`src/rtl/pong_pkg.sv`:
```
// Shared geometry defaults, game state encoding and the saturating step helper
// used by the pong game-state engine and its paddle sub-blocks.
package pong_pkg;

  localparam int DEF_H_ACTIVE     = 640;
  localparam int DEF_V_ACTIVE     = 480;
  localparam int DEF_PADDLE_W     = 8;
  localparam int DEF_PADDLE_H     = 64;
  localparam int DEF_BALL_SIZE    = 8;
  localparam int DEF_PAD_L_X      = 16;
  localparam int DEF_PAD_R_X      = 616;
  localparam int DEF_PADDLE_STEP  = 4;
  localparam int DEF_BALL_STEP    = 2;
  localparam int DEF_SERVE_FRAMES = 60;
  localparam int DEF_WIN_SCORE    = 9;

  typedef enum logic [1:0] {
    ST_SERVE = 2'd0,
    ST_PLAY  = 2'd1,
    ST_POINT = 2'd2,
    ST_OVER  = 2'd3
  } state_e;

  // Moves a 10-bit position by step toward 0 (up) or toward max_pos (down),
  // stopping exactly at the limit instead of wrapping.
  function automatic logic [9:0] sat_move(
    input logic [9:0] pos,
    input logic [9:0] step,
    input logic       up,
    input logic [9:0] max_pos
  );
    logic [10:0] sum;
    sum = {1'b0, pos} + {1'b0, step};
    if (up) begin
      return (pos >= step) ? (pos - step) : 10'd0;
    end
    return (sum >= {1'b0, max_pos}) ? max_pos : sum[9:0];
  endfunction

endpackage

```
`src/rtl/pong_paddle.sv`:
```
// One paddle's vertical position register; moves once per frame tick from
// its two buttons, saturating at the top and bottom of the playfield.
module pong_paddle
  import pong_pkg::*;
#(
  parameter int STEP   = DEF_PADDLE_STEP,
  parameter int MAX_Y  = DEF_V_ACTIVE - DEF_PADDLE_H,
  parameter int INIT_Y = (DEF_V_ACTIVE - DEF_PADDLE_H) / 2
) (
  input  logic       clk,
  input  logic       reset,
  input  logic       tick,
  input  logic       up,
  input  logic       dn,
  input  logic       freeze,
  output logic [9:0] y
);

  // NOTE: state updates use non-blocking assignment so every register in the
  // design samples pre-edge values, independent of block ordering.
  always_ff @(posedge clk) begin
    if (reset) begin
      y <= 10'(INIT_Y);
    end else if (tick && !freeze && (up ^ dn)) begin
      y <= sat_move(y, 10'(STEP), up, 10'(MAX_Y));
    end
  end

endmodule

```
`src/rtl/pong_game.sv`:
```
// Pong game-state engine: once per frame (first blanking line) advances the
// ball, both paddles, the scores and the SERVE/PLAY/POINT/OVER sequence.
module pong_game
  import pong_pkg::*;
#(
  parameter int H_ACTIVE     = DEF_H_ACTIVE,
  parameter int V_ACTIVE     = DEF_V_ACTIVE,
  parameter int PADDLE_W     = DEF_PADDLE_W,
  parameter int PADDLE_H     = DEF_PADDLE_H,
  parameter int BALL_SIZE    = DEF_BALL_SIZE,
  parameter int PAD_L_X      = DEF_PAD_L_X,
  parameter int PAD_R_X      = DEF_PAD_R_X,
  parameter int PADDLE_STEP  = DEF_PADDLE_STEP,
  parameter int BALL_STEP    = DEF_BALL_STEP,
  parameter int SERVE_FRAMES = DEF_SERVE_FRAMES,
  parameter int WIN_SCORE    = DEF_WIN_SCORE
) (
  input  logic       clk,
  input  logic       reset,
  input  logic [9:0] hcount,
  input  logic [9:0] vcount,
  input  logic       up_l,
  input  logic       dn_l,
  input  logic       up_r,
  input  logic       dn_r,
  output logic [9:0] ball_x,
  output logic [9:0] ball_y,
  output logic [9:0] pad_l_y,
  output logic [9:0] pad_r_y,
  output logic [3:0] score_l,
  output logic [3:0] score_r,
  output logic       serving,
  output logic       game_over
);

  localparam int CNT_W = (SERVE_FRAMES > 1) ? $clog2(SERVE_FRAMES) : 1;

  localparam logic [9:0] CENTRE_X = 10'(H_ACTIVE / 2 - BALL_SIZE / 2);
  localparam logic [9:0] CENTRE_Y = 10'(V_ACTIVE / 2 - BALL_SIZE / 2);
  localparam logic [9:0] PAD_INIT = 10'((V_ACTIVE - PADDLE_H) / 2);

  // Signed 11-bit copies of the geometry so next-position compares see underflow.
  localparam logic signed [10:0] STEP_S  = 11'(BALL_STEP);
  localparam logic signed [10:0] SIZE_S  = 11'(BALL_SIZE);
  localparam logic signed [10:0] Y_MAX_S = 11'(V_ACTIVE - BALL_SIZE);
  localparam logic signed [10:0] X_MAX_S = 11'(H_ACTIVE - BALL_SIZE);
  localparam logic signed [10:0] L_X_S   = 11'(PAD_L_X);
  localparam logic signed [10:0] L_FACE_S = 11'(PAD_L_X + PADDLE_W);
  localparam logic signed [10:0] R_X_S   = 11'(PAD_R_X);
  localparam logic signed [10:0] R_END_S = 11'(PAD_R_X + PADDLE_W);

  localparam logic [9:0] Y_MAX   = 10'(V_ACTIVE - BALL_SIZE);
  localparam logic [9:0] X_MAX   = 10'(H_ACTIVE - BALL_SIZE);
  localparam logic [9:0] L_FACE  = 10'(PAD_L_X + PADDLE_W);
  localparam logic [9:0] R_STOP  = 10'(PAD_R_X - BALL_SIZE);
  localparam logic [3:0] WIN     = 4'(WIN_SCORE);

  state_e             state;
  logic [CNT_W-1:0]   serve_cnt;
  logic               dx_pos;
  logic               dy_pos;
  logic               point_to_r;

  logic               tick;
  logic               frozen;
  logic signed [10:0] nx;
  logic signed [10:0] ny;
  logic               ov_l;
  logic               ov_r;
  logic               hit_l;
  logic               hit_r;
  logic               miss_l;
  logic               miss_r;

  assign tick      = (hcount == 10'd0) && (vcount == 10'(V_ACTIVE));
  assign frozen    = (state == ST_OVER);
  assign serving   = (state == ST_SERVE);
  assign game_over = (state == ST_OVER);

  pong_paddle #(
    .STEP   (PADDLE_STEP),
    .MAX_Y  (V_ACTIVE - PADDLE_H),
    .INIT_Y ((V_ACTIVE - PADDLE_H) / 2)
  ) u_pad_l (
    .clk    (clk),
    .reset  (reset),
    .tick   (tick),
    .up     (up_l),
    .dn     (dn_l),
    .freeze (frozen),
    .y      (pad_l_y)
  );

  pong_paddle #(
    .STEP   (PADDLE_STEP),
    .MAX_Y  (V_ACTIVE - PADDLE_H),
    .INIT_Y ((V_ACTIVE - PADDLE_H) / 2)
  ) u_pad_r (
    .clk    (clk),
    .reset  (reset),
    .tick   (tick),
    .up     (up_r),
    .dn     (dn_r),
    .freeze (frozen),
    .y      (pad_r_y)
  );

  // Collision tests use the paddle positions as they stand before this tick.
  always_comb begin
    nx     = dx_pos ? ($signed({1'b0, ball_x}) + STEP_S) : ($signed({1'b0, ball_x}) - STEP_S);
    ny     = dy_pos ? ($signed({1'b0, ball_y}) + STEP_S) : ($signed({1'b0, ball_y}) - STEP_S);
    ov_l   = (({1'b0, ball_y} + 11'(BALL_SIZE)) > {1'b0, pad_l_y}) &&
             ({1'b0, ball_y} < ({1'b0, pad_l_y} + 11'(PADDLE_H)));
    ov_r   = (({1'b0, ball_y} + 11'(BALL_SIZE)) > {1'b0, pad_r_y}) &&
             ({1'b0, ball_y} < ({1'b0, pad_r_y} + 11'(PADDLE_H)));
    hit_l  = !dx_pos && (nx <= L_FACE_S) && ((nx + SIZE_S) > L_X_S) && ov_l;
    hit_r  = dx_pos && ((nx + SIZE_S) >= R_X_S) && (nx < R_END_S) && ov_r;
    miss_l = (nx <= 11'sd0);
    miss_r = (nx >= X_MAX_S);
  end

  always_ff @(posedge clk) begin
    if (reset) begin
      state      <= ST_SERVE;
      serve_cnt  <= '0;
      ball_x     <= CENTRE_X;
      ball_y     <= CENTRE_Y;
      dx_pos     <= 1'b1;
      dy_pos     <= 1'b1;
      score_l    <= 4'd0;
      score_r    <= 4'd0;
      point_to_r <= 1'b0;
    end else if (tick) begin
      unique case (state)
        ST_SERVE: begin
          if (serve_cnt == CNT_W'(SERVE_FRAMES - 1)) begin
            serve_cnt <= '0;
            state     <= ST_PLAY;
          end else begin
            serve_cnt <= serve_cnt + 1'b1;
          end
        end

        ST_PLAY: begin
          if (ny <= 11'sd0) begin
            ball_y <= 10'd0;
            dy_pos <= 1'b1;
          end else if (ny >= Y_MAX_S) begin
            ball_y <= Y_MAX;
            dy_pos <= 1'b0;
          end else begin
            ball_y <= ny[9:0];
          end

          // Paddle hits outrank misses; a missed ball parks at the screen edge.
          if (hit_l) begin
            ball_x <= L_FACE;
            dx_pos <= 1'b1;
          end else if (hit_r) begin
            ball_x <= R_STOP;
            dx_pos <= 1'b0;
          end else if (miss_l) begin
            ball_x     <= 10'd0;
            score_r    <= score_r + 4'd1;
            point_to_r <= 1'b1;
            state      <= ST_POINT;
          end else if (miss_r) begin
            ball_x     <= X_MAX;
            score_l    <= score_l + 4'd1;
            point_to_r <= 1'b0;
            state      <= ST_POINT;
          end else begin
            ball_x <= nx[9:0];
          end
        end

        ST_POINT: begin
          if ((score_l == WIN) || (score_r == WIN)) begin
            state <= ST_OVER;
          end else begin
            ball_x <= CENTRE_X;
            ball_y <= CENTRE_Y;
            dx_pos <= !point_to_r;
            state  <= ST_SERVE;
          end
        end

        ST_OVER: begin
          state <= ST_OVER;
        end
      endcase
    end
  end

endmodule

```
`config.mk`:
```
export PLATFORM = ihp-sg13g2
export DESIGN_NAME = pong_game
export DESIGN_NICKNAME = d
export VERILOG_FILES = /design/src/rtl/pong_pkg.sv /design/src/rtl/pong_paddle.sv /design/src/rtl/pong_game.sv
export SDC_FILE = /design/constraint.sdc
export NUM_CORES = 1
export LEC_CHECK = 0
export BUFFER_PORTS_ARGS = -buffer_cell sg13g2_buf_1
export CORE_ASPECT_RATIO = 2
export CORE_MARGIN = 20
export CORE_UTILIZATION = 45
export CTS_BUF_LIST = sg13g2_buf_8
export CTS_CLUSTER_DIAMETER = 30
export DETAILED_ROUTE_END_ITERATION = 6
export SYNTH_ARGS = -nofsm -noshare
export SYNTH_HDL_FRONTEND = slang
export SYNTH_SLANG_ARGS = --single-unit
export TNS_END_PERCENT = 30
```
`constraint.sdc`:
```
create_clock -name clk -period 1.9 [get_ports clk]
set_input_delay 0.095 -clock clk [delete_from_list [all_inputs] [get_ports clk]]
set_output_delay 0.095 -clock clk [all_outputs]
set_load 0.005 [all_outputs]
```
==> results of run 1 <==
-- critical path: cells and delay by family, from the launching register on --
family | cells | cell delay (ns)
AND/OR/NAND/NOR | 5 | 0.82
XOR/XNOR | 1 | 0.12
flip-flops | 1 | 0.24
AO/OA/AOI/OAI | 3 | 0.49
-- layer usage --
layer	routed length, um	GRT usage (%)	vias to the layer above
Metal3	7724	10.77	290
Metal2	12210	27.66	2466
Metal5	0	0	-
Metal1	-	-	2705
Metal4	1648	0.4670	0
-- cells by family (layout without fill, tap and decap cells) --
logic type / Yosys count / count (layout) / share of synthesized area [%]
AO/OA/AOI/OAI: 194 / 194 / 22.55
XOR/XNOR: 26 / 26 / 4.372
buffers and inverters: 111 / 191 / 9.080
flip-flops: 52 / 52 / 29.51
multiplexers: 7 / 7 / 1.703
other: 2 / 59 / 0.1682
AND/OR/NAND/NOR: 314 / 314 / 32.62
-- synth_stat cells (all sizes together) --
cell     n
tiehi    1
inv     39
xnor2   15
mux2     6
nand2   57
nand4   11
buf     72
a221oi  18
xor2    11
nor2    61
or2      9
a21o    13
nor3    38
dfrbpq  52
a22oi   17
or3      5
mux4     1
a21oi   69
nand3   28
and4     3
nor4    15
nor2b   19
and2    26
o21ai   77
nand2b  28
or4      5
nand3b   5
and3     4
tielo    1
-- layout make-up --
cell class / count / area (um2) / share of cell area (%)
Inverter: 39 / 212.3 / 2.167
Clock inverter: 4 / 21.77 / 0.2223
Sequential cell: 52 / 2547 / 26.00
Tie cell: 59 / 428.2 / 4.371
Clock buffer: 9 / 212.3 / 2.167
Timing Repair Buffer: 139 / 1031 / 10.52
Multi-Input combinational cell: 541 / 5343 / 54.55
-- per-stage QoR --
step           setup TNS, ns  setup slack (ns)  hold slack, ns  utilization, %  total power, W
2_1_floorplan              0            0.2692          0.2375               -        0.001481
3_3_place_gp         -0.2786          -0.08469          0.3027           50.57        0.001501
3_5_place_dp         -0.1141          -0.04495          0.3217           50.57        0.001503
4_1_cts                    0           0.02404          0.1891           51.87        0.002145
5_1_grt             -0.01135         -0.006078          0.2053           52.15        0.002192
6_report                   0           0.09517          0.2024           52.15        0.002130
-- path summary, 6_finish.rpt --
check,start,to,slack [ns],cells past startpoint
worst max-delay path,dx_pos,score_r[3],0.1,9
worst min-delay path,up_r,u_pad_r.y[8],0.20,2
worst max register to register,dx_pos,score_r[3],0.1,9
worst min register to register,point_to_r,point_to_r,0.32,2
-- registers in the layout, summed over array words and instances (netlist names) --
name and flops:
score_l 4, serve_cnt 6, point_to_r 1, ball_x 9, score_r 4, ball_y 8, u_pad_l.y 8, u_pad_r.y 8
dy_pos 1, dx_pos 1, state 2
-- placed cells by master (no fill, tap or decap), types with 6 or more instances in the layout --
cell	count
mux2_1	6
and2_1	25
nand2_1	57
nand3_1	28
buf_8	9
dfrbpq_1	52
nor3_1	32
nor2_1	59
nand4_1	11
nand2b_1	27
a22oi_1	17
o21ai_1	77
tiehi	52
or2_1	9
xnor2_1	15
a21oi_1	66
tielo	7
a221oi_1	18
inv_1	43
nor4_1	12
buf_1	130
xor2_1	11
nor2b_1	19
a21o_1	13
buf_2	8
nor3_2	6
-- power groups by stage --
| stage | combinational [W] | clock, W | sequential [W] |
|---|---|---|---|
| after detailed placement | 0.0000641 | 0 | 0.00144 |
| after floorplan | 0.0000418 | 0 | 0.00144 |
| after global placement | 0.0000624 | 0 | 0.00144 |
| final | 0.0000672 | 0.000638 | 0.00143 |
| after CTS | 0.0000642 | 0.000656 | 0.00142 |
| after global routing | 0.0000758 | 0.000692 | 0.00142 |
-- what timing repair did --
action,CTS,global route
setup buffers,0,0
endpoints found under the setup margin,4,14
pin swaps,0,3
resized for setup,1,11
==> out/results.ini, run 1 <==
[power]
clkPwrFrac_pct = 29.9
vdd_drop_max_mv = 2.462
power.internal_w = 0.001800
pwr-share-seq_pct = 66.9
powerDensity_nw_per_um2 = 217.5
p_switching_w = 0.0003297
switching_share_pct = 15.47
power_frac_comb_pct = 3.2
total_leakage_power_nw = 586.4

[layout]
drive_gt1_share_pct = 4.033
final_nets = 867
fillers = 1160
diodes = 0
instances_no_fill = 843
area_growth_pct = 13.47
final_area_um2 = 9796

[clock_network]
clock_path_buffers = 2
clkLatencyLatePin_ns = 0.18
numCtsBuffers = 9
cts_root_buf = buf_8
path_clk_slew_ns = 0.03
postCtsHoldBufs = 0
tritoncts = done
clock-sinks = 52
htreeDepth = 3

[worst_setup_path]
crit_type = flop to flop
cp_slowest_cell = dfrbpq_1
cp_cell_sequence = or4_1 > nor3_1 > o21ai_1 > a221oi_1 > a21oi_2 > nor2_2 > nand4_1 > xor2_1 > nor2_1
arrival_ns = 1.86
path_max_fanout = 8
required_ns = 1.96
max_stage_delay_ns = 0.24
crit_path_start_kind = flop
end_kind = flop

[die]
rows = 51
ioPinCount = 76
die_x_um = 137.9
floorplan.initialDensity_pct = 45.96
core_area_um2 = 18780
nWellTaps = 0
die_area_um2 = 32540
die_h_um = 235.9

[placement]
place_congestion = 0.5724
hpwlAfterDp_um = 17840
placed_cell_area_um2 = 9498
portBuffers = 68
place_inst = 830

[sta]
slew_headroom_pct = 81.66
worst_pin_slew_ns = 0.4600
final_max_slew_viol_count = 0
fanout_violations = 0
max_freq_mhz = 554.1
finalCriticalPeriod_ns = 1.805
fin_crit_sh_pct = 94.99
setup_viol = 0
finClkSkew_ns = 0.006141
hold_viol_final = 0

[drt]
post_drt_wl_per_cell_um = 25.60
vias = 5461
routed_via_density = 6.478
ant_nets = 0
drt-total-wl_um = 21590
dr.pass1.iters = 5
remaining_drc_errors = 0
drt_iter0_drc = 485

[global_routing]
grt_usage_pct = 9.122
grt_pass1_vias = 4859
antenna_found_initial = 0
grt_first_pass_wirelength_um = 33010
overflow = 0
grt_max_degree = 9

[synth]
synth_area_um2 = 8633
synth_area_leaders = dfrbpq_1 30%, o21ai_1 8.1%, a21oi_1 7.0%, buf_1 5.0%, nor2_1 5.0%
syn_inst = 706
yosysTopAreaCell = dfrbpq_1
synth_top_cell_area_share_pct = 29.51
yosys.cell_types.count = 36
ys_ff_latch = 52
yosysSeqAreaShare_pct = 29.51
syn_avg_cell_area_um2 = 12.23
ys_warn_count = 1

[hold_path]
hp-class = input port to flop

[status]
status = completed

[job]
drv_cap = 0

Note: power is estimated with default switching activity, not from simulation.
==> inputs of run 2 (changes only) <==
Settings changed: RECOVER_POWER set to 100, REMOVE_ABC_BUFFERS set to 1, SLEW_MARGIN set to 20.
==> run 2 against run 1 <==
Net effect:
- via count grew 0.92%
- clock-buffer cell count is the same
- worst hold slack lost 0.049 ns
- die area unchanged
- combinational power fell by 0.6%
- clock skew about the same
- core utilization up 0.94 points
- final area rose by 1.8%
- global-route usage decreased by 0.17 points
- final cell count increased by 3.1%
- clock power increased by 4.1%
- largest cell class unchanged
==> out/results.ini, run 2 (synthesized netlist as in run 1, its figures left out) <==
[power]
power.internal_w = 0.001801  ; was 0.001800 W
powerDensity_nw_per_um2 = 216.2  ; was 217.5 nW/um2
p_switching_w = 0.0003542  ; was 0.0003297 W
total_leakage_power_nw = 572.0  ; was 586.4 nW
vdd_drop_max_mv = 2.726  ; was 2.462 mV
switching_share_pct = 16.43  ; was 15.47%
pwr-share-seq_pct = 66.1  ; was 66.9%
power_frac_comb_pct = 3.1  ; was 3.2%
clkPwrFrac_pct = 30.8  ; was 29.9%

[layout]
largest_register_ffs = 9  ; unchanged
final_nets = 893  ; was 867
largest-register = ball_x  ; unchanged
area_growth_pct = 15.51  ; was 13.47%
diodes = 0  ; unchanged
final_area_um2 = 9972  ; was 9796 um2
layout_common_cells = 159 x buf_1, 77 x o21ai_1, 68 x a21oi_1  ; was 130 x buf_1, 77 x o21ai_1, 66 x a21oi_1
drive_gt1_share_pct = 4.143  ; was 4.033%
final_common_cell = buf_1  ; unchanged

[die]
die_x_um = 137.9  ; unchanged
die_area_um2 = 32540  ; unchanged
die_h_um = 235.9  ; unchanged
core_area_um2 = 18780  ; unchanged
nWellTaps = 0  ; unchanged
floorplan.initialDensity_pct = 45.96  ; unchanged
ioPinCount = 76  ; unchanged
rows = 51  ; unchanged

[clock_network]
htreeDepth = 3  ; unchanged
clock_path_buffers = 2  ; unchanged
numCtsBuffers = 9  ; unchanged
clock-sinks = 52  ; unchanged
cts_root_buf = buf_8  ; unchanged
tritoncts = done  ; unchanged
clkLatencyLatePin_ns = 0.19  ; was 0.18 ns
path_clk_slew_ns = 0.04  ; was 0.03 ns
postCtsHoldBufs = 0  ; unchanged

[drt]
drt_iter0_drc = 447  ; was 485
vias = 5511  ; was 5461
post_drt_wl_per_cell_um = 24.43  ; was 25.60 um
dr.pass1.iters = 4  ; was 5
drt-total-wl_um = 21230  ; was 21590 um
remaining_drc_errors = 0  ; unchanged
routed_via_density = 6.342  ; was 6.478
ant_nets = 0  ; unchanged

[sta]
setup_viol = 0  ; unchanged
finalCriticalPeriod_ns = 1.803  ; was 1.805 ns
fanout_violations = 0  ; unchanged
hold_viol_final = 0  ; unchanged
final_max_slew_viol_count = 0  ; unchanged
slew_headroom_pct = 81.22  ; was 81.66%
worst_pin_slew_ns = 0.4708  ; was 0.4600 ns
fin_crit_sh_pct = 94.92  ; was 94.99%
finClkSkew_ns = 0.006076  ; was 0.006141 ns
hold_ws_ns = 0.1537  ; was 0.2024 ns
max_freq_mhz = 554.5  ; was 554.1 MHz
setup_ws_ns = 0.09652  ; was 0.09517 ns

[worst_setup_path]
crit_type = flop to flop  ; unchanged
end_kind = flop  ; unchanged
required_ns = 1.96  ; about the same
path_max_fanout = 7  ; was 8
arrival_ns = 1.86  ; about the same
crit_path_start_kind = flop  ; unchanged

[hold_path]
hp-class = input port to flop  ; unchanged

[global_routing]
grt_usage_pct = 8.951  ; was 9.122%
grt_pass1_vias = 4922  ; was 4859
antenna_found_initial = 0  ; unchanged
overflow = 0  ; unchanged
grt_max_degree = 9  ; unchanged
grt_first_pass_wirelength_um = 32600  ; was 33010 um

[job]
drv_cap = 0  ; unchanged

[placement]
pre_cts_ws_ns = -0.0006342  ; was -0.04495 ns
place_congestion = 0.5739  ; was 0.5724
portBuffers = 68  ; unchanged
placed_cell_area_um2 = 9596  ; was 9498 um2
hpwlAfterDp_um = 17350  ; was 17840 um

[status]
status = completed  ; unchanged

==> run 2: cell types whose count changed in the layout (fill, tap and decap cells not counted) <==
cell      before  now
nand2_2        0    1
a21oi_1       66   68
dfrbpq_1      52   46
nand2_1       57   56
buf_2          8    6
and4_1         3    2
nor3_2         6    5
a21oi_2        3    1
dfrbpq_2       0    6
buf_4          1    0
and4_2         0    1
buf_1        130  159
nor3_1        32   33
==> run 2: routing by layer <==
metal	GRT usage, %	routed length [um]	vias to the layer above
Metal5	0	4	-
Metal4	0.6713	1679	2
Metal3	11.15	7927	240
Metal2	26.14	11620	2517
Metal1	-	-	2752
==> run 2: critical path: stages, from the launching register on <==
cell	delay (ns)
dfrbpq_2	0.22
buf_1	0.13
and4_2	0.24
nand3_1	0.13
buf_2	0.13
nand4_1	0.06
o21ai_1	0.09
nand2b_1	0.06
nand4_1	0.10
or4_1	0.28
a22oi_1	0.14
o21ai_1	0.09
==> run 2: power groups by stage <==
stage / sequential, W / combinational (W) / clock, W
2_1_floorplan: 0.00144 / 0.0000306 / 0
3_3_place_gp: 0.00144 / 0.0000624 / 0
3_5_place_dp: 0.00144 / 0.0000641 / 0
4_1_cts: 0.00142 / 0.0000644 / 0.000687
5_1_grt: 0.00142 / 0.0000749 / 0.000729
6_report: 0.00143 / 0.0000668 / 0.000664
==> run 2: repair_timing <==
item                       4_1_cts  5_1_grt
setup endpoints to repair        3       16
setup buffers                    0       11
pin swaps                        0       14
resized for setup                2       16
hold endpoints to repair         0        0
==> run 2: stage by stage <==
stage / util (%) / std cells / power (W) / setup TNS [ns]
4_1_cts: 52.41 / 858 / 0.002175 / 0
5_1_grt: 53.09 / 869 / 0.002227 / -0.006221
2_1_floorplan: - / 691 / 0.001470 / 0
3_5_place_dp: 51.09 / 845 / 0.001503 / -0.0006342
6_report: 53.09 / 869 / 0.002156 / 0
3_3_place_gp: 51.09 / 845 / 0.001501 / 0
==> run 2: worst paths after layout <==
| kind | startpoint | endpoint | slack [ns] | cells after the start |
|---|---|---|---|---|
| max | ball_x[3] | dx_pos | 0.1 | 11 |
| min | reset | serve_cnt[4] | 0.15 | 2 |
| max reg2reg | ball_x[3] | dx_pos | 0.1 | 11 |
| min reg2reg | point_to_r | point_to_r | 0.32 | 2 |
==> run 2: area by class of cell <==
type | instances | area, um2
tie cells | 59 | 428.2
fillers | 1174 | 8813
clock buffers | 9 | 212.3
multi-input cells | 541 | 5331
inverters | 39 | 212.3
flip-flops and latches | 52 | 2558
clock inverters | 4 | 21.77
repair buffers | 165 | 1208
==> inputs of run 3 (changes only) <==
Settings changed: GPL_TIMING_DRIVEN set to 0.
==> run 3 against run 2 <==
Net effect:
- core utilization is 0.42 points higher
- final cell count is 0.23% lower
- clock power hardly changed
- critical endpoint is now ball_x[1]
- highest routed layer is now Metal4
==> out/results.ini, run 3 (synthesized netlist as in run 1, its figures left out) <==
[layout]
final_nets = 891  ; was 893
largest_register_ffs = 9  ; unchanged
area_growth_pct = 16.44  ; was 15.51%
drive_gt1_share_pct = 5.882  ; was 4.143%
layout_common_cells = 143 x buf_1, 77 x o21ai_1, 67 x a21oi_1  ; was 159 x buf_1, 77 x o21ai_1, 68 x a21oi_1
largest-register = ball_x  ; unchanged
instances_no_fill = 867  ; was 869
diodes = 0  ; unchanged
final_area_um2 = 10050  ; was 9972 um2
final_common_cell = buf_1  ; unchanged
fillers = 1208  ; was 1174

[placement]
portBuffers = 68  ; unchanged
place_congestion = 0.5807  ; was 0.5739
place_inst = 834  ; was 845
pre_cts_ws_ns = -0.3572  ; was -0.0006342 ns
placed_cell_area_um2 = 9513  ; was 9596 um2
hpwlAfterDp_um = 17440  ; was 17350 um

[sta]
rsz0062_at_grt = true
setup_ws_ns = 0.07558  ; was 0.09652 ns
fanout_violations = 0  ; unchanged
finalCriticalPeriod_ns = 1.824  ; was 1.803 ns
slew_headroom_pct = 80.26  ; was 81.22%
fin_crit_sh_pct = 96.02  ; was 94.92%
worst_pin_slew_ns = 0.4949  ; was 0.4708 ns
hold_viol_final = 0  ; unchanged
final_max_slew_viol_count = 0  ; unchanged
setup_viol = 0  ; unchanged
max_freq_mhz = 548.1  ; was 554.5 MHz
finClkSkew_ns = 0.005446  ; was 0.006076 ns

[drt]
vias = 5479  ; was 5511
ant_nets = 0  ; unchanged
remaining_drc_errors = 0  ; unchanged
drt_iter0_drc = 505  ; was 447
routed_via_density = 6.319  ; was 6.342
drt-total-wl_um = 21740  ; was 21230 um
post_drt_wl_per_cell_um = 25.08  ; was 24.43 um
dr.pass1.iters = 4  ; unchanged

[hold_path]
whs_path_depth = 3  ; was 2
hp-class = input port to flop  ; unchanged
hold_end = u_pad_r.y[8]  ; was serve_cnt[4]
hp-start = up_r  ; was reset

[worst_setup_path]
crit_path_start_kind = flop  ; unchanged
r2r_setup_slack_ns = 0.08  ; was 0.1 ns
crit_type = flop to flop  ; unchanged
end_kind = flop  ; unchanged
reg2reg_to = ball_x[1]  ; was dx_pos
path_max_fanout = 8  ; was 7
arrival_ns = 1.89  ; was 1.86 ns
reg2reg_from = ball_y[4]  ; was ball_x[3]
r2r_cells = 11  ; unchanged
required_ns = 1.97  ; was 1.96 ns

[global_routing]
grt_pass1_vias = 5100  ; was 4922
antenna_found_initial = 0  ; unchanged
grt_max_degree = 9  ; unchanged
overflow = 0  ; unchanged
grt_first_pass_wirelength_um = 33820  ; was 32600 um
grt_usage_pct = 9.265  ; was 8.951%

[die]
die_area_um2 = 32540  ; unchanged
die_h_um = 235.9  ; unchanged
rows = 51  ; unchanged
floorplan.initialDensity_pct = 45.96  ; unchanged
ioPinCount = 76  ; unchanged
die_x_um = 137.9  ; unchanged
nWellTaps = 0  ; unchanged
core_area_um2 = 18780  ; unchanged

[clock_network]
htreeDepth = 3  ; unchanged
path_clk_slew_ns = 0.03  ; was 0.04 ns
postCtsHoldBufs = 0  ; unchanged
clock-sinks = 52  ; unchanged
cts_root_buf = buf_8  ; unchanged
clkLatencyLatePin_ns = 0.18  ; was 0.19 ns
tritoncts = done  ; unchanged
numCtsBuffers = 9  ; unchanged
clock_path_buffers = 2  ; unchanged

[power]
power_w = 0.002155  ; was 0.002156 W
total_leakage_power_nw = 564.9  ; was 572.0 nW
vdd_drop_max_mv = 4.404  ; was 2.726 mV
powerDensity_nw_per_um2 = 214.4  ; was 216.2 nW/um2

[job]
drv_cap = 0  ; unchanged

[status]
status = completed  ; unchanged

run 3: changes by cell type in the layout (fill, tap and decap cells not counted), sizes merged:
| cell | delta |
|---|---|
| buf | -2 |
run 3: layout make-up:
type / instances / area (um2) / share of cell area [%]
inverters: 39 / 212.3 / 2.112
repair buffers: 163 / 1279 / 12.73
multi-input cells: 541 / 5343 / 53.16
clock buffers: 9 / 212.3 / 2.112
flip-flops and latches: 52 / 2555 / 25.42
clock inverters: 4 / 21.77 / 0.2166
tie cells: 59 / 428.2 / 4.260
run 3: routing by layer:
metal / routed length [um] / GRT usage [%]
Metal4: 1974 / 1.386
Metal2: 11710 / 27.06
Metal3: 8062 / 11.03
Metal5: 0 / 0
run 3: per-stage QoR:
| stage | hold slack [ns] | utilization (%) | TNS, ns |
|---|---|---|---|
| after global placement | 0.3004 | 47.74 | -5.224 |
| after CTS | 0.2304 | 52.67 | -0.02089 |
| after floorplan | 0.1477 | - | 0 |
| final | 0.2385 | 53.51 | 0 |
| after global routing | 0.2601 | 53.51 | -0.07735 |
| after detailed placement | 0.3082 | 50.64 | -4.433 |
run 3: power breakdown:
group | internal [W] | switching [W]
combinational | 0.0000202 | 0.0000479
sequential | 0.00143 | 0.0000000000973
clock | 0.000356 | 0.000305
total | 0.00180 | 0.000353
run 3: how the worst max path moves through the flow:
stage	to	startpoint	slack [ns]
after floorplan	ball_x[1]	ball_x[2]	0.19
after global placement	u_pad_l.y[6]	hcount[1]	-0.45
after detailed placement	ball_x[1]	ball_x[2]	-0.36
after CTS	ball_x[1]	ball_x[1]	-0.02
after global routing	ball_x[1]	ball_y[4]	-0.02
final	ball_x[1]	ball_y[4]	0.08
run 3: worst max-delay path, stage by stage, from the launching register on:
cell      delay [ns]
dfrbpq_1        0.22
buf_2           0.14
buf_2           0.15
xnor2_1         0.12
mux2_1          0.19
nor3_1          0.12
nor3_1          0.08
o21ai_1         0.11
o21ai_1         0.08
or4_1           0.31
and2_1          0.10
a21o_1          0.11
run 3: timing repair:
action,in CTS,in global routing
gates resized for setup,14,24
endpoints found under the setup margin,19,22
pin swaps,9,14
setup buffers,14,10
